<file path="src/rtl/reset_sequencer_pkg.sv">
// Shared encodings for the reset sequencer: FSM states, cause bit positions,
// and a width helper for parameter-sized counters.
package reset_sequencer_pkg;

   typedef enum logic [1:0] {
      ST_HOLD    = 2'd0,
      ST_RELEASE = 2'd1,
      ST_RUN     = 2'd2
   } state_e;

   localparam int CAUSE_EXT = 0;
   localparam int CAUSE_SW  = 1;
   localparam int CAUSE_WDT = 2;

   // Bits needed to hold values 0..max_val inclusive (at least one bit).
   function automatic int cnt_bits(input int max_val);
      if (max_val < 2) begin
         return 1;
      end
      return $clog2(max_val + 1);
   endfunction

endpackage

</file>
<file path="src/rtl/reset_sequencer_debounce.sv">
// Board button front end: 2-FF synchroniser followed by a saturating
// low-time counter; ext_req_o stays high while the button is held.
module reset_sequencer_debounce
   import reset_sequencer_pkg::*;
#(
   parameter int DEBOUNCE = 4
) (
   input  logic clk,
   input  logic rst_n,
   input  logic ext_n_i,
   output logic ext_req_o
);

   localparam int DW = cnt_bits(DEBOUNCE);

   logic [1:0]    sync_q, sync_d;
   logic [DW-1:0] deb_q, deb_d;

   // Any high synchronised sample restarts the low-time count.
   always_comb begin
      sync_d = {sync_q[0], ext_n_i};
      deb_d  = deb_q;
      if (sync_q[1]) begin
         deb_d = '0;
      end else if (deb_q != DW'(DEBOUNCE)) begin
         deb_d = deb_q + DW'(1);
      end else begin
         deb_d = deb_q;
      end
   end

   always_ff @(posedge clk) begin
      if (!rst_n) begin
         sync_q <= 2'b11;
         deb_q  <= '0;
      end else begin
         sync_q <= sync_d;
         deb_q  <= deb_d;
      end
   end

   assign ext_req_o = (deb_q == DW'(DEBOUNCE));

endmodule

</file>
<file path="src/rtl/reset_sequencer.sv">
// Staged reset sequencer: holds every channel low after any reset source,
// then releases channel 0 first and the rest one gap apart.
module reset_sequencer
   import reset_sequencer_pkg::*;
#(
   parameter int NCH         = 3,
   parameter int CNT_W       = 16,
   parameter int HOLD_CYCLES = 256,
   parameter int STAGE_GAP   = 16,
   parameter int DEBOUNCE    = 4,
   parameter int WDT_CYCLES  = 0
) (
   input  logic           clk,
   input  logic           rst_n,
   input  logic           ext_rst_req_n,
   input  logic           sw_rst_req,
   input  logic           wdt_kick,
   output logic [NCH-1:0] rst_out_n,
   output logic           busy,
   output logic [2:0]     rst_cause
);

   localparam int STG_W = cnt_bits(NCH);

   if ((NCH < 1) || (NCH > 8) || (CNT_W < 1) || (CNT_W > 31) ||
       (HOLD_CYCLES < 1) || (64'(HOLD_CYCLES) >= (64'd1 << CNT_W)) ||
       (STAGE_GAP < 1) || (64'(STAGE_GAP) >= (64'd1 << CNT_W)) ||
       (DEBOUNCE < 1) || (WDT_CYCLES < 0)) begin : g_param_check
      $error("reset_sequencer: parameter out of range");
   end

   state_e           state_q, state_d;
   logic [CNT_W-1:0] cnt_q, cnt_d;
   logic [STG_W-1:0] stage_q, stage_d;
   logic [NCH-1:0]   rst_out_q, rst_out_d;
   logic             busy_q, busy_d;
   logic [2:0]       cause_q, cause_d;
   logic             ext_req_s, wdt_req_s, any_req_s;
   logic [2:0]       req_vec_s;

   reset_sequencer_debounce #(.DEBOUNCE(DEBOUNCE)) u_debounce (
      .clk       (clk),
      .rst_n     (rst_n),
      .ext_n_i   (ext_rst_req_n),
      .ext_req_o (ext_req_s)
   );

   assign req_vec_s[CAUSE_EXT] = ext_req_s;
   assign req_vec_s[CAUSE_SW]  = sw_rst_req;
   assign req_vec_s[CAUSE_WDT] = wdt_req_s;
   assign any_req_s            = |req_vec_s;

   if (WDT_CYCLES > 0) begin : g_wdt
      localparam int WW = cnt_bits(WDT_CYCLES);
      logic [WW-1:0] wdt_q, wdt_d;

      always_comb begin
         wdt_d = wdt_q;
         if ((state_q != ST_RUN) || wdt_kick || any_req_s) begin
            wdt_d = '0;
         end else begin
            wdt_d = wdt_q + WW'(1);
         end
      end

      always_ff @(posedge clk) begin
         if (!rst_n) begin
            wdt_q <= '0;
         end else begin
            wdt_q <= wdt_d;
         end
      end

      // A kick in the expiry cycle suppresses the request.
      assign wdt_req_s = (state_q == ST_RUN) && !wdt_kick && (wdt_q == WW'(WDT_CYCLES - 1));
   end else begin : g_no_wdt
      logic wdt_unused_s;
      assign wdt_unused_s = wdt_kick;
      assign wdt_req_s    = 1'b0;
   end

   // stage counts released channels; outputs are a thermometer of it.
   always_comb begin
      state_d   = state_q;
      cnt_d     = cnt_q;
      stage_d   = stage_q;
      cause_d   = cause_q;
      rst_out_d = '0;
      if (any_req_s) begin
         state_d = ST_HOLD;
         cnt_d   = '0;
         stage_d = '0;
         cause_d = req_vec_s;
      end else begin
         case (state_q)
            ST_HOLD: begin
               if (cnt_q == CNT_W'(HOLD_CYCLES - 1)) begin
                  cnt_d   = '0;
                  stage_d = STG_W'(1);
                  state_d = (NCH == 1) ? ST_RUN : ST_RELEASE;
               end else begin
                  cnt_d = cnt_q + CNT_W'(1);
               end
            end
            ST_RELEASE: begin
               if (cnt_q == CNT_W'(STAGE_GAP - 1)) begin
                  cnt_d   = '0;
                  stage_d = stage_q + STG_W'(1);
                  state_d = (stage_q == STG_W'(NCH - 1)) ? ST_RUN : ST_RELEASE;
               end else begin
                  cnt_d = cnt_q + CNT_W'(1);
               end
            end
            ST_RUN: begin
               cnt_d   = '0;
               stage_d = STG_W'(NCH);
            end
            default: begin
               state_d = ST_HOLD;
               cnt_d   = '0;
               stage_d = '0;
            end
         endcase
      end
      for (int i = 0; i < NCH; i++) begin
         rst_out_d[i] = (stage_d > STG_W'(i));
      end
      busy_d = ~&rst_out_d;
   end

   always_ff @(posedge clk) begin
      if (!rst_n) begin
         state_q   <= ST_HOLD;
         cnt_q     <= '0;
         stage_q   <= '0;
         rst_out_q <= '0;
         busy_q    <= 1'b1;
         cause_q   <= 3'b000;
      end else begin
         state_q   <= state_d;
         cnt_q     <= cnt_d;
         stage_q   <= stage_d;
         rst_out_q <= rst_out_d;
         busy_q    <= busy_d;
         cause_q   <= cause_d;
      end
   end

   assign rst_out_n = rst_out_q;
   assign busy      = busy_q;
   assign rst_cause = cause_q;

endmodule
</file>
<file path="config.mk">
export PLATFORM = ihp-sg13g2
export DESIGN_NAME = reset_sequencer
export DESIGN_NICKNAME = d
export VERILOG_FILES = /design/src/rtl/reset_sequencer_pkg.sv /design/src/rtl/reset_sequencer_debounce.sv /design/src/rtl/reset_sequencer.sv
export SDC_FILE = /design/constraint.sdc
export NUM_CORES = 1
export LEC_CHECK = 0
export ABC_AREA = 1
export ABC_CLOCK_PERIOD_IN_PS = 2900
export BUFFER_PORTS_ARGS = -buffer_cell sg13g2_buf_2
export CORE_MARGIN = 35
export CORE_UTILIZATION = 50
export DETAILED_ROUTE_END_ITERATION = 10
export GPL_ROUTABILITY_DRIVEN = 0
export PLACE_DENSITY = 0.71
export SLEW_MARGIN = 5
export SYNTH_ARGS = -nofsm -noshare
export SYNTH_HDL_FRONTEND = slang
export SYNTH_SLANG_ARGS = --single-unit
</file>
<file path="constraint.sdc">
create_clock -name clk -period 2.9 [get_ports clk]
set_clock_uncertainty 0.1 [all_clocks]
set_input_delay 0.29 -clock clk [delete_from_list [all_inputs] [get_ports clk]]
set_output_delay 0.29 -clock clk [all_outputs]
set_load 0.02 [all_outputs]
</file>
<file path="ihp-sg13g2_excerpts/config.mk">
# Excerpt of ihp-sg13g2/config.mk
# A value set with ?= is a default, which the design's own settings replace.
export DONT_USE_CELLS += \
sg13g2_lgcp_1 \
sg13g2_sighold \
sg13g2_slgcp_1 \
sg13g2_dfrbp_2
export IO_PLACER_V ?= Metal2
export IO_PLACER_H ?= Metal3
export CORE_MARGIN ?= 17.5
export PLACE_DENSITY ?= 0.65
export MIN_ROUTING_LAYER    ?= Metal2
export MAX_ROUTING_LAYER    ?= Metal5
</file>
<file path="ihp-sg13g2_excerpts/tech.lef">
# Excerpt of ihp-sg13g2/lef/sg13g2_tech.lef
LAYER Metal2
  TYPE ROUTING ;
  DIRECTION VERTICAL ;
  PITCH 0.48 ;
  WIDTH 0.20 ;
END Metal2
LAYER Metal3
  TYPE ROUTING ;
  DIRECTION HORIZONTAL ;
  PITCH 0.42 ;
  WIDTH 0.20 ;
END Metal3
LAYER Metal4
  TYPE ROUTING ;
  DIRECTION VERTICAL ;
  PITCH 0.48 ;
  WIDTH 0.20 ;
END Metal4
LAYER Metal5
  TYPE ROUTING ;
  DIRECTION HORIZONTAL ;
  PITCH 0.42 ;
  WIDTH 0.20 ;
END Metal5
# Excerpt of ihp-sg13g2/lef/sg13g2_stdcell.lef
SITE CoreSite
  CLASS CORE ;
  SIZE 0.48 BY 3.78 ;
END CoreSite
</file>
<file path="ihp-sg13g2_excerpts/setRC.tcl">
# Excerpt of ihp-sg13g2/setRC.tcl
# Resistance in kohm and capacitance in pF, per um of wire. Final timing uses extracted values instead.
set_layer_rc -layer Metal2 -resistance 2.53519E-03 -capacitance 1.69121E-04
set_layer_rc -layer Metal3 -resistance 1.54329E-03 -capacitance 1.82832E-04
set_layer_rc -layer Metal4 -resistance 6.31424E-04 -capacitance 1.66454E-04
set_layer_rc -layer Metal5 -resistance 6.84051E-04 -capacitance 8.57431E-05
set_wire_rc -signal -resistance 2.07259E-03 -capacitance 1.73072E-04
set_wire_rc -clock -resistance 2.48603E-03 -capacitance 1.44812E-04
</file>
<file path="ihp-sg13g2_excerpts/cells.lib">
/* Excerpt of the cell library that the flow read, with its values unchanged. Cells: for some kinds
   of gate, the type with the most total area after synthesis (run 1). It also covers part of the
   worst setup path after layout (run 1). Delay tables are given for some arcs of that path. Further
   tables are examples, with their first few index points only. Other cells, attributes and tables
   are omitted. */
/* ihp-sg13g2/lib/sg13g2_stdcell_typ_1p20V_25C.lib */
library (sg13g2_stdcell_typ_1p20V_25C) {
  delay_model : table_lookup;
  capacitive_load_unit (1,pf);
  leakage_power_unit : "1pW";
  time_unit : "1ns";
  voltage_unit : "1V";
  nom_temperature : 25;
  nom_voltage : 1.2;
  operating_conditions (sg13g2_stdcell_typ_1p20V_25C) {
    process : 1;
    temperature : 25;
    voltage : 1.2;
  }
  lu_table_template (TIMING_DELAY_7x7ds1) {
    variable_1 : input_net_transition;
    variable_2 : total_output_net_capacitance;
  }
  power_lut_template (passive_POWER_7x1ds1) {
    variable_1 : input_transition_time;
  }
  cell (sg13g2_a21oi_1) {
    area : 9.072;
    cell_leakage_power : 114.477;
    pin (Y) {
      direction : "output";
      function : "!((A1*A2)+B1)";
    }
    pin (A1) {
      direction : "input";
      capacitance : 0.00301392;
    }
    pin (A2) {
      direction : "input";
      capacitance : 0.00304949;
    }
    pin (B1) {
      direction : "input";
      capacitance : 0.00287829;
    }
  }
  cell (sg13g2_dfrbpq_1) {
    area : 48.9888;
    cell_leakage_power : 510.516;
    pin (Q) {
      direction : "output";
      function : "IQ";
    }
    pin (CLK) {
      direction : "input";
      capacitance : 0.00276968;
      internal_power () {
        rise_power (passive_POWER_7x1ds1) {
          index_1 ("0.0186, 0.0966, 0.174");
          values ( \
            "0.0110468, 0.0106605, 0.0106869" \
          );
        }
      }
    }
    pin (D) {
      direction : "input";
      capacitance : 0.00141962;
    }
    pin (RESET_B) {
      direction : "input";
      capacitance : 0.00508666;
    }
    ff (IQ,IQN) {
      clear : "RESET_B'";
      clocked_on : "CLK";
      next_state : "D";
    }
  }
  cell (sg13g2_inv_1) {
    area : 5.4432;
    cell_leakage_power : 63.0032;
    pin (Y) {
      direction : "output";
      function : "!(A)";
    }
    pin (A) {
      direction : "input";
      capacitance : 0.00286745;
    }
  }
  cell (sg13g2_nand2_1) {
    area : 7.2576;
    cell_leakage_power : 81.2456;
    pin (Y) {
      direction : "output";
      function : "!(A*B)";
    }
    pin (A) {
      direction : "input";
      capacitance : 0.00288593;
    }
    pin (B) {
      direction : "input";
      capacitance : 0.00297812;
    }
  }
  cell (sg13g2_nand2_2) {
    area : 10.8864;
    pin (Y) {
      direction : "output";
      function : "!(A*B)";
      timing () {
        related_pin : "A";
        timing_sense : negative_unate;
        timing_type : combinational;
        cell_fall (TIMING_DELAY_7x7ds1) {
          index_1 ("0.0186, 0.0966, 0.174, 0.3294, 0.6408, 1.263, 2.5074");
          index_2 ("0.001, 0.0468, 0.078, 0.1296, 0.216, 0.36, 0.6");
          values ( \
            "0.027759, 0.128487, 0.194985, 0.3049, 0.488909, 0.795165, 1.30555", \
            "0.0486642, 0.169885, 0.237191, 0.347275, 0.531201, 0.837848, 1.34838", \
            "0.0604594, 0.205843, 0.277278, 0.388975, 0.572965, 0.879277, 1.39052", \
            "0.0763355, 0.262417, 0.345925, 0.467489, 0.655471, 0.962134, 1.4726", \
            "0.099341, 0.346731, 0.452737, 0.598365, 0.809961, 1.12933, 1.64114", \
            "0.131764, 0.467953, 0.607116, 0.796369, 1.05556, 1.42464, 1.97195", \
            "0.178595, 0.631576, 0.82412, 1.07624, 1.41814, 1.88283, 2.53313" \
          );
        }
      }
    }
    pin (A) {
      direction : "input";
      capacitance : 0.00559162;
    }
    pin (B) {
      direction : "input";
      capacitance : 0.00571313;
    }
  }
  cell (sg13g2_nor2_1) {
    area : 7.2576;
    cell_leakage_power : 82.9235;
    pin (Y) {
      direction : "output";
      function : "!(A+B)";
    }
    pin (A) {
      direction : "input";
      capacitance : 0.00304068;
    }
    pin (B) {
      direction : "input";
      capacitance : 0.00291906;
    }
  }
  cell (sg13g2_nor2b_2) {
    area : 12.7008;
    pin (Y) {
      direction : "output";
      function : "!(A+!B_N)";
      timing () {
        related_pin : "B_N";
        timing_sense : positive_unate;
        timing_type : combinational;
        cell_rise (TIMING_DELAY_7x7ds1) {
          index_1 ("0.0186, 0.0966, 0.174, 0.3294, 0.6408, 1.263, 2.5074");
          index_2 ("0.001, 0.0468, 0.078, 0.1296, 0.216, 0.36, 0.6");
          values ( \
            "0.0785573, 0.213982, 0.30378, 0.452294, 0.700361, 1.11411, 1.80351", \
            "0.116584, 0.252127, 0.34221, 0.490906, 0.739416, 1.15316, 1.84362", \
            "0.14183, 0.278166, 0.368214, 0.51686, 0.765546, 1.17908, 1.86885", \
            "0.178896, 0.316831, 0.406917, 0.555457, 0.803968, 1.21797, 1.90772", \
            "0.230183, 0.372619, 0.462722, 0.611102, 0.859727, 1.27363, 1.96328", \
            "0.299348, 0.451771, 0.541562, 0.690273, 0.938432, 1.35275, 2.04218", \
            "0.39223, 0.563752, 0.653312, 0.801278, 1.05065, 1.46385, 2.15312" \
          );
        }
      }
    }
    pin (A) {
      direction : "input";
      capacitance : 0.00567165;
    }
    pin (B_N) {
      direction : "input";
      capacitance : 0.00268047;
    }
  }
}
</file>
Use of the excerpt's cells after synthesis (run 1)
{"cell_type": "dfrbpq_1", "n": 30, "total_area_um2": 1469.7}
{"cell_type": "nor2_1", "n": 27, "total_area_um2": 196.0}
{"cell_type": "inv_1", "n": 29, "total_area_um2": 157.9}
{"cell_type": "nand2_1", "n": 16, "total_area_um2": 116.1}
{"cell_type": "a21oi_1", "n": 6, "total_area_um2": 54.4}
{"cell_type": "nand2_2", "n": 2, "total_area_um2": 21.8}
{"cell_type": "nor2b_2", "n": 1, "total_area_um2": 12.7}
{"cell_type": "other types (15)", "n": 50, "total_area_um2": 489.9}
{"cell_type": "total", "n": 161, "total_area_um2": 2518.4}

Cell delays on the worst setup path of the routed design (run 1)
Extracted parasitics: loads include the wires, and delays are computed at the effective capacitance, not at the whole load.
{"block": "layout_launch", "path_type": "register -> register", "launch_clk_at_ns": 0.2098}
{"cell_type": "dfrbpq_1", "pins": "CLK->Q", "edge_in_out": "rise->rise", "input_wire_delay_ns": 0.0000, "input_slew_ns": 0.0345, "fanout": 3, "load_pF": 0.0151, "cell_delay_ns": 0.2049, "out_arrival_ns": 0.4147}
{"cell_type": "nand2_2", "pins": "B->Y", "edge_in_out": "rise->fall", "input_wire_delay_ns": 0.0002, "input_slew_ns": 0.0695, "fanout": 3, "load_pF": 0.0135, "cell_delay_ns": 0.0786, "out_arrival_ns": 0.4934}
{"cell_type": "nor3_2", "pins": "C->Y", "edge_in_out": "fall->rise", "input_wire_delay_ns": 0.0001, "input_slew_ns": 0.0557, "fanout": 4, "load_pF": 0.0184, "cell_delay_ns": 0.1372, "out_arrival_ns": 0.6307}
{"cell_type": "nand4_1", "pins": "A->Y", "edge_in_out": "rise->fall", "input_wire_delay_ns": 0.0003, "input_slew_ns": 0.1480, "fanout": 3, "load_pF": 0.0128, "cell_delay_ns": 0.1988, "out_arrival_ns": 0.8298}
{"cell_type": "nor3_2", "pins": "C->Y", "edge_in_out": "fall->rise", "input_wire_delay_ns": 0.0001, "input_slew_ns": 0.1817, "fanout": 4, "load_pF": 0.0172, "cell_delay_ns": 0.1668, "out_arrival_ns": 0.9967}
{"cell_type": "nand4_1", "pins": "A->Y", "edge_in_out": "rise->fall", "input_wire_delay_ns": 0.0002, "input_slew_ns": 0.1560, "fanout": 3, "load_pF": 0.0138, "cell_delay_ns": 0.2104, "out_arrival_ns": 1.2073}
{"cell_type": "nor3_2", "pins": "C->Y", "edge_in_out": "fall->rise", "input_wire_delay_ns": 0.0002, "input_slew_ns": 0.1929, "fanout": 4, "load_pF": 0.0190, "cell_delay_ns": 0.1783, "out_arrival_ns": 1.3858}
{"cell_type": "nand2_2", "pins": "A->Y", "edge_in_out": "rise->fall", "input_wire_delay_ns": 0.0002, "input_slew_ns": 0.1677, "fanout": 2, "load_pF": 0.0101, "cell_delay_ns": 0.0880, "out_arrival_ns": 1.4739}
{"cell_type": "nand2b_2", "pins": "B->Y", "edge_in_out": "fall->rise", "input_wire_delay_ns": 0.0001, "input_slew_ns": 0.0642, "fanout": 1, "load_pF": 0.0035, "cell_delay_ns": 0.0354, "out_arrival_ns": 1.5095}
{"cell_type": "nor2b_2", "pins": "B_N->Y", "edge_in_out": "rise->rise", "input_wire_delay_ns": 0.0000, "input_slew_ns": 0.0266, "fanout": 1, "load_pF": 0.0021, "cell_delay_ns": 0.0858, "out_arrival_ns": 1.5954}
{"block": "layout_capture", "arrival_time_ns": 1.5954, "required_ns": 2.8972, "setup_slack_ns": 1.3018}

==> results of run 1 <==
[worst paths after layout]
check	startpoint	endpoint	slack, ps	depth (start not counted)
hold reg to reg	u_debounce.deb_q[0]	u_debounce.deb_q[0]	180	1
setup reg to reg	cnt_q[0]	cnt_q[15]	1300	9
setup / recovery	cnt_q[0]	cnt_q[15]	1300	9
hold / removal	rst_n	u_debounce.sync_q[0]	130	2
[registers in the layout, summed over array words and instances, names as in the netlist]
name,cells
state_q,2
stage_q,2
cnt_q,16
u_debounce.deb_q,3
rst_out_n,2
rst_cause,2
u_debounce.sync_q,2
busy,1
[power breakdown]
group,switching (W),internal (W)
sequential,0.00000127,0.000559
clock,0.0000921,0.000115
combinational,0.0000112,0.00000389
[synthesized netlist by cell type]
cell type and count:
nand2_1 16, xnor2_1 1, nand2_2 2, nor2_1 27, o21ai_1 5, nand2b_1 3, tielo 1, nand4_1 2
nor2b_2 1, nand2b_2 1, inv_1 29, a21oi_1 6, nor2b_1 4, nor3_2 3, nand3b_1 1, nand3_1 6
tiehi 1, buf_1 3, dfrbpq_1 30, and2_1 1, nor3_1 15, nor4_1 3
[layer usage]
metal   GRT usage, %  part of all wire [%]  routed length, um  up-vias
Metal1             -                     -                  -      589
Metal4             0                   1.1                 40        0
Metal3          4.53                    44               1580       14
Metal5             0                     0                  0        -
Metal2          6.35                    55               1970      425
[kinds of logic (layout without fill, tap and decap cells)]
group                  count (synthesis)  in the layout  share of synthesized area, %
AO/OA/AOI/OAI                         11             11                          3.96
AND/OR/NAND/NOR                       85             85                          29.4
buffers and inverters                 32             50                          7.13
flip-flops                            30             30                          58.4
XOR/XNOR                               1              1                         0.576
other                                  2             31                         0.576
[stage by stage]
stage	hold slack [ps]	area, um2	worst slack [ps]	cells
final	129	2940	1300	208
after global routing	123	2940	1170	208
after CTS	123	2940	1300	208
after detailed placement	169	2800	1310	197
after global placement	162	2800	1340	197
after floorplan	149	2730	1500	190
[cell type report]
class                   instances  area [um2]
repair buffers                 10        88.9
inverters                      29         158
clock inverters                 2        10.9
fillers                       259        1860
flip-flops and latches         30        1470
clock buffers                   9         131
multi-input cells              97         855
tie cells                      31         225
==> results.txt, run 1 <==
DRT iter0 DRCs: 43
Most common cell after layout, fill and taps aside: inv_1
Max Slew Vio Count: 0
Buf+Inv Stages, Crit Path: 0
Cell mode on critical path: nor3_2
Synth warn: 1
Max-fanout violation count: 0
Initial antenna violation count: 0
Reg clk slew, reported paths: 40 ps
Root Driver: buf_4
First-pass GRT wire length: 5880 um
Vias in the first global route: 1049
Final WL: 3590 um
Rows: 18
Die area: 19900 um2
Most frequent cells in the layout: inv_1, dfrbpq_1, tiehi, nor2_1, nand2_1
CTS H-tree lvls: 3
CTS tree: done
Vias per cell: 4.94
CP Max Fanout: 4
P per Cell Area: 266 nW/um2
Clk sinks: 30
Static leakage: 126 nW
Synth top area cells: dfrbpq_1, nor2_1, inv_1
Initial Util: 52.5%
Final core utilization: 61.2%
Crit. End Element: flip-flop
Top-Level Pins: 12
Number of iterations in the first detailed-routing pass: 4
Mapped Cells: 161
Post-Syn Area: 2520 um2
CP top delay family: simple AND/OR/NAND/NOR gates
Worst slew margin: 92.3%
Register area share after synthesis: 58.4%
Post-CTS setup buffer count: 0
Slew at the pin closest to its max-slew limit: 193 ps
Cell accounting for the most synthesized area: dfrbpq_1
Crit path cell chain: nand2_2 > nor3_2 > nand4_1 > nor3_2 > nand4_1 > nor3_2 > nand2_2 > nand2b_2 > nor2b_2
Crit share post-route: 55.1%
Startpoint Class: flip-flop
Post_cts resized: 0
All-Layer GR Usage: 2.67%
Antenna-violating nets left: 0
FMAX: 626 MHz
Vias: 1028
Dpl hpwl: 2890 um
Post-synth top area share: 58.4%
RSZ-0062 raised after global routing: no
Largest net degree at the start of global routing: 9
CP max stage delay: 210 ps
Distinct cells, synth: 22
Min-delay worst type: in2reg
# setup viols final: 0
N_taps: 0
CTS buffer count: 9
Core area: 4800 um2
DR WL/cell: 17.3 um
Final hold vios: 0
Share of cells above drive strength 1: 12.0%
DRC: 0
Diodes inserted: 0
Die extent in x: 141 um
Mean Syn Cell Area: 15.6 um2
WS Path Type: reg2reg
Setup TNS: 0 ps
CTS hold repair buffers: 0
# port buffers: 9
Critical Path RT: 2900 ps
Peak supply drop: 3.35 mV
Grt total ovfl: 0
CTS Buffer Depth: 2
Critical path data arrival time: 1600 ps
Max-cap violations: 0
Pwr Total: 0.000782 W
Synthesized flop and latch total: 30
Crit path time final: 1600 ps
Die H: 141 um
Slowest cell on the critical path: nand4_1
Clock latency on the worst-skew pair: 210 ps
Final net count: 213
Area growth syn-to-layout: 16.6%
Status: finished, final reports clean
Note: power is estimated with default switching activity, not from simulation.
==> inputs of run 2 (changes only) <==
--- a/config.mk
+++ b/config.mk
@@ -5,8 +5,8 @@
 export SDC_FILE = /design/constraint.sdc
 export NUM_CORES = 1
 export LEC_CHECK = 0
-export ABC_AREA = 1
-export ABC_CLOCK_PERIOD_IN_PS = 2900
+export ABC_AREA = 0
+export ABC_CLOCK_PERIOD_IN_PS = 1480
 export BUFFER_PORTS_ARGS = -buffer_cell sg13g2_buf_2
 export CORE_MARGIN = 35
 export CORE_UTILIZATION = 50
==> constraint.sdc (replaced) <==
create_clock -name clk -period 1.48 [get_ports clk]
set_clock_uncertainty 0.1 [all_clocks]
set_input_delay 0.148 -clock clk [delete_from_list [all_inputs] [get_ports clk]]
set_output_delay 0.148 -clock clk [all_outputs]
set_load 0.02 [all_outputs]
==> run 2 against run 1 <==
  * Global-route usage up 0.21 points
  * Cell area up 5.7%
  * Sequential share of layout area down 2.7 points
  * Sequential cell count unchanged
  * First-iteration DRC count up 28%
  * Area after synthesis up 4.2%
  * Cell count down 4.8%
  * Via count up 6.5%
  * Non-clock buffer count up 9
  * Die area up 2.1%
  * Register-to-register slack worse by 1200 ps
  * Sequential power up 96%
  * Largest cell class unchanged
==> results.txt, run 2 <==
Vias per cell: 5.53 (+12%)
Max-fanout violation count: 0 (unchanged)
FMAX: 740 MHz
Register area share after synthesis: 56.0% (-2.3 points)
Largest net degree at the start of global routing: 9 (unchanged)
Static leakage: 126 nW (-0.32%)
Setup TNS: 0 ps (unchanged)
Count leader, synth: dfrbpq_1
Vias: 1095 (+6.5%)
Distinct cells, synth: 26 (+18%)
DRC: 0 (unchanged)
Startpoint Class: input pin
Largest Register: cnt_q
Synth top area cells: dfrbpq_1, nor2_1, xor2_1
WS Path Type: in2reg
# port buffers: 9 (unchanged)
Synthesized flop and latch total: 30 (unchanged)
Critical Path RT: 1460 ps (-1440 ps)
DRT iter0 DRCs: 55 (+28%)
Grt total ovfl: 0 (unchanged)
Die area: 20300 um2 (+2.1%)
Final WL: 3930 um (+9.5%)
Share of cells above drive strength 1: 11.6% (-0.40 points)
Min-delay worst type: reg2reg
Max reg flops: 16 (unchanged)
Commonest cells post-synth: dfrbpq_1, nor2_1, xor2_1
Final net count: 203 (-4.7%)
Antenna-violating nets left: 0 (unchanged)
Area growth syn-to-layout: 18.4%
P per Cell Area: 499 nW/um2 (+87%)
# setup viols final: 0 (unchanged)
Mean Syn Cell Area: 18.1 um2 (+16%)
Max-cap violations: 0 (unchanged)
Synth warn: 1 (unchanged)
Crit. End Element: flip-flop
Die H: 142 um (+1.0%)
Clk sinks: 30 (unchanged)
RSZ-0062 raised after global routing: no
Placed insts: 182 (-7.6%)
Max Slew Vio Count: 0 (unchanged)
Critical path data arrival time: 1330 ps (-270 ps)
Mapped Cells: 145 (-9.9%)
Clock latency on the worst-skew pair: 220 ps (about the same)
Reg clk slew, reported paths: 40 ps (about the same)
Crit share post-route: 91.2%
DR WL/cell: 19.9 um (+15%)
Post-synth top area share: 56.0% (-2.3 points)
Peak supply drop: 3.53 mV (+5.3%)
Biggest regs: cnt_q (16), u_debounce.deb_q (3)
Slew at the pin closest to its max-slew limit: 275 ps (+82.4 ps)
Final hold vios: 0 (unchanged)
Rows: 18 (unchanged)
Post-Syn Area: 2620 um2 (+4.2%)
CTS buffer count: 9 (unchanged)
Core area: 4900 um2 (+2.0%)
Diodes inserted: 0 (unchanged)
Cell accounting for the most synthesized area: dfrbpq_1
Status: finished, final reports clean
All-Layer GR Usage: 2.88% (+0.21 points)
Non-filler cells, final: 198 (-4.8%)
Most frequent cells in the layout: dfrbpq_1, tiehi, nor2_1, xor2_1, buf_2
Initial Util: 53.6% (+1.1 points)
Worst slew margin: 89.0% (-3.3 points)
Root Driver: buf_4
Die extent in x: 142 um (+1.0%)
Vias in the first global route: 1132 (+7.9%)
CP Max Fanout: 8 (+4)
Top-Level Pins: 12 (unchanged)
Initial antenna violation count: 0 (unchanged)
Pwr Total: 0.00155 W (+98%)
CTS tree: done
Number of iterations in the first detailed-routing pass: 4 (unchanged)
N_taps: 0 (unchanged)
CTS H-tree lvls: 3 (unchanged)
Final core utilization: 63.4% (+2.2 points)
Crit path time final: 1350 ps
First-pass GRT wire length: 6440 um (+9.6%)
CTS Buffer Depth: 2 (unchanged)
Primary FF master, synth: dfrbpq_1
Dpl hpwl: 2930 um (+1.7%)
==> run 2: cell types whose count changed after synthesis, sizes merged, moves of 3 or more <==
| cell | change |
|---|---|
| nand2b | +4 |
| nor3 | -12 |
| nor2 | -4 |
| nand3 | -3 |
| and4 | +4 |
| xor2 | +10 |
| o21ai | -3 |
| nand4 | +6 |
| nand2 | -10 |
| buf | +3 |
| xnor2 | +5 |
| inv | -23 |
==> run 2: worst max-delay path: stages <==
cell and delay (ps):
dlygate4sd3_1 350, buf_2 100, nor2b_1 120, o21ai_1 130, nand2b_2 220, buf_1 150
nor3_1 110
==> run 2: path summary, 6_finish.rpt <==
check	start	endpoint	slack (ps)	cells past startpoint
max	rst_n	state_q[0]	130	7
min	u_debounce.sync_q[0]	u_debounce.sync_q[1]	170	1
max reg2reg	cnt_q[0]	busy	140	5
min reg2reg	u_debounce.sync_q[0]	u_debounce.sync_q[1]	170	1
==> run 2: cell families (layout without fill, tap and decap cells) <==
family / Yosys count / count (layout) / share of synthesized area, %
other: 2 / 31 / 0.553
AOI/OAI and AO/OA: 14 / 14 / 5.88
DFF: 30 / 30 / 56.0
and+or+nand+nor: 71 / 71 / 24.9
xor gates and xnor gates: 16 / 16 / 8.85
buffers and inverters: 12 / 36 / 3.80
==> run 2: repair_timing <==
item	4_1_cts	5_1_grt
setup buffers	0	1
gates resized for setup	0	1
endpoints found under the setup margin	0	7
hold buffers	4	0
endpoints found under the hold margin	3	0
==> run 2: final cells by class <==
| class | instances | area, um2 |
|---|---|---|
| fillers | 243 | 1790 |
| inverters | 6 | 32.7 |
| clock buffers | 9 | 131 |
| flip-flops and latches | 30 | 1470 |
| multi-input cells | 101 | 1050 |
| repair buffers | 19 | 192 |
| clock inverters | 2 | 10.9 |
| tie cells | 31 | 225 |
==> run 2: power by group <==
part	internal [W]	switching [W]
Combinational	0.0000152	0.0000224
Sequential	0.00109	0.00000357
Clock	0.000226	0.000188
==> run 2: per-stage QoR <==
step           hold slack (ps)  setup slack [ps]  area, um2
2_1_floorplan              121               255       2830
3_3_place_gp               157               161       2880
3_5_place_dp               158               126       2880
4_1_cts                    168              77.6       3090
5_1_grt                    174              24.2       3110
6_report                   166               130       3110
==> run 2: metal layers <==
metal,track usage (%),vias to the layer above,wire [um]
Metal1,-,589,-
Metal2,7.55,470,2160
Metal3,4.25,36,1590
Metal4,0.0894,0,185
Metal5,0,-,0
==> inputs of run 3 (changes only) <==
--- a/config.mk
+++ b/config.mk
@@ -9,10 +9,11 @@
 export ABC_CLOCK_PERIOD_IN_PS = 1480
 export BUFFER_PORTS_ARGS = -buffer_cell sg13g2_buf_2
 export CORE_MARGIN = 35
-export CORE_UTILIZATION = 50
+export CORE_UTILIZATION = 58
 export DETAILED_ROUTE_END_ITERATION = 10
 export GPL_ROUTABILITY_DRIVEN = 0
-export PLACE_DENSITY = 0.71
+export PLACE_DENSITY = 0.8
+export SETUP_SLACK_MARGIN = 0.3
 export SLEW_MARGIN = 5
 export SYNTH_ARGS = -nofsm -noshare
 export SYNTH_HDL_FRONTEND = slang
==> run 3 against run 2 <==
  * Cell count rose by 16%
  * Sequential cell count did not move
  * Clock power fell by 14%
  * Combinational power increased by 13%
  * Via count increased by 14%
  * Die area down 7.1%
  * Cell area rose by 7.9%
  * Critical path type is now reg2reg
  * Critical endpoint is now stage_q[0]
==> results.txt, run 3 (synthesized netlist as in run 2, its figures left out) <==
WS Path Type: reg2reg
Crit path time final: 1260 ps (-89.8 ps)
Reg clk slew, reported paths: 60 ps (+20 ps)
CTS H-tree lvls: 3 (unchanged)
Slew at the pin closest to its max-slew limit: 271 ps (-4.25 ps)
Min-delay worst type: in2reg
Post-DP Area: 2890 um2 (+0.19%)
Max Slew Vio Count: 0 (unchanged)
FF/Latch Area: 1500 um2 (+1.7%)
CTS tree: done
Vias per cell: 5.41 (-2.2%)
N_taps: 0 (unchanged)
Dpl hpwl: 2930 um (-0.20%)
WHS: 21.4 ps (-145 ps)
Max-cap violations: 0 (unchanged)
Sw Ratio: 15.0% (+1.2 points)
Crit path cell chain: nor4_2 > buf_1 > and4_1 > a221oi_1 > o21ai_1 > buf_1 > inv_1
# port buffers: 9 (unchanged)
Register share of total power: 73.3% (+2.4 points)
Setup TNS: 0 ps (unchanged)
Most frequent cells in the layout: buf_1, tiehi, nor2_1, buf_2, dfrbpq_1
Die H: 137 um (-3.6%)
Fillers: 172 (-29%)
Diodes inserted: 0 (unchanged)
Multi-input gate area: 1080 um2 (+3.3%)
CP max stage delay: 220 ps (-130 ps)
Critical Path RT: 1510 ps (+50 ps)
DRT iter0 DRCs: 82 (+49%)
Final instance area: 3350 um2 (+7.9%)
Startpoint Class: flip-flop
Psw: 0.000224 W (+4.8%)
CP Max Fanout: 4 (-4)
Clock latency on the worst-skew pair: 240 ps (+20 ps)
Vias in the first global route: 1161 (+2.6%)
Root Driver: buf_2
Crit share post-route: 85.2% (-6.1 points)
All-Layer GR Usage: 3.14% (+0.26 points)
Internal Power: 0.00127 W (-5.0%)
Clock share of power: 23.9% (-2.8 points)
Die extent in x: 137 um (-3.6%)
Clk sinks: 30 (unchanged)
Combinational Power Share: 2.8% (+0.4 points)
P per Cell Area: 445 nW/um2 (-11%)
Static leakage: 79.1 nW (-37%)
Die area: 18800 um2 (-7.1%)
Area growth syn-to-layout: 27.8%
Peak supply drop: 3.76 mV (+6.7%)
Slowest cell on the critical path: dfrbpq_2
Most common cell after layout, fill and taps aside: buf_1
Status: finished, final reports clean
Biggest regs: cnt_q (16), u_debounce.deb_q (3)
# setup viols final: 0 (unchanged)
Antenna-violating nets left: 0 (unchanged)
Crit. End Element: flip-flop
FMAX: 793 MHz (+7.1%)
Largest Register: cnt_q
Pwr Total: 0.00149 W (-3.6%)
Top-Level Pins: 12 (unchanged)
First-pass GRT wire length: 6780 um (+5.2%)
Grt total ovfl: 0 (unchanged)
Placed insts: 182 (unchanged)
Rows: 17 (-1)
Final hold vios: 0 (unchanged)
Non-filler cells, final: 230 (+16%)
Final WL: 4610 um (+17%)
Critical path data arrival time: 1290 ps (-40 ps)
Core area: 4320 um2 (-12%)
DRC: 0 (unchanged)
Largest net degree at the start of global routing: 9 (unchanged)
Initial antenna violation count: 0 (unchanged)
DR WL/cell: 20.1 um (+0.99%)
Max reg flops: 16 (unchanged)
Final net count: 230 (+13%)
CTS Buffer Depth: 2 (unchanged)
Worst slew margin: 89.2% (+0.17 points)
Cell mode on critical path: buf_1
Initial Util: 60.8% (+7.2 points)
Share of cells above drive strength 1: 19.6% (+7.9 points)
Max-fanout violation count: 0 (unchanged)
RSZ-0062 raised after global routing: yes
Vias: 1244 (+14%)
CTS buffer count: 9 (unchanged)
Number of iterations in the first detailed-routing pass: 4 (unchanged)
-- run 3: changes by cell type in the layout (fill, tap and decap cells not counted), moves of 3 or more --
cell      change
dfrbpq_2     +14
buf_2        +11
dfrbpq_1     -14
buf_4         -9
nor3_1        -3
nor3_2        +3
buf_1        +30
-- run 3: routing by layer --
layer | track usage [%] | routed length (um) | vias to the layer above
Metal3 | 4.35 | 1700 | 49
Metal5 | 0 | 0 | -
Metal2 | 8.70 | 2650 | 546
Metal4 | 0 | 268 | 0
Metal1 | - | - | 649
-- run 3: path summary, 6_finish.rpt --
path                        start                    to  slack [ps]  cells past startpoint
min reg2reg  u_debounce.sync_q[0]  u_debounce.sync_q[1]         180                      1
min                         rst_n   u_debounce.deb_q[0]          20                      3
max reg2reg             cnt_q[15]            stage_q[0]         220                      7
max                     cnt_q[15]            stage_q[0]         220                      7
-- run 3: area by class of cell --
type	instances	share of cell area, %
inverter	6	0.974
clock buffer	14	3.52
tie	31	6.71
clock inverter	2	0.325
sequential	30	44.6
timing repair buffer	46	11.7
multi-input combinational	101	32.2
-- run 3: worst max-delay path, delay by kind of cell, from the launching register on --
family          cells  cell delay (ps)
compound gates      2              200
buf+inv             3              270
flops               1              220
simple gates        2              370
-- run 3: what timing repair did --
action	4_1_cts	5_1_grt
endpoints found under the setup margin	18	12
hold endpoints to repair	4	0
setup buffers	17	11
resized for setup	13	7
hold buffers	4	0
pin swaps	11	11
cloned	0	0
-- run 3: stage by stage --
stage	worst slack, ps	util, %
after global placement	169	66.9
final	219	77.6
after floorplan	293	-
after detailed placement	121	66.9
after CTS	252	75.2
after global routing	146	77.6
-- run 3: power by group through the flow --
stage               clock network [W]  registers (W)  logic [W]
floorplan                           0        0.00111  0.0000207
global placement                    0        0.00111  0.0000287
detailed placement                  0        0.00111  0.0000297
CTS                          0.000360        0.00109  0.0000397
global route                 0.000397        0.00109  0.0000467
finish                       0.000356        0.00109  0.0000425
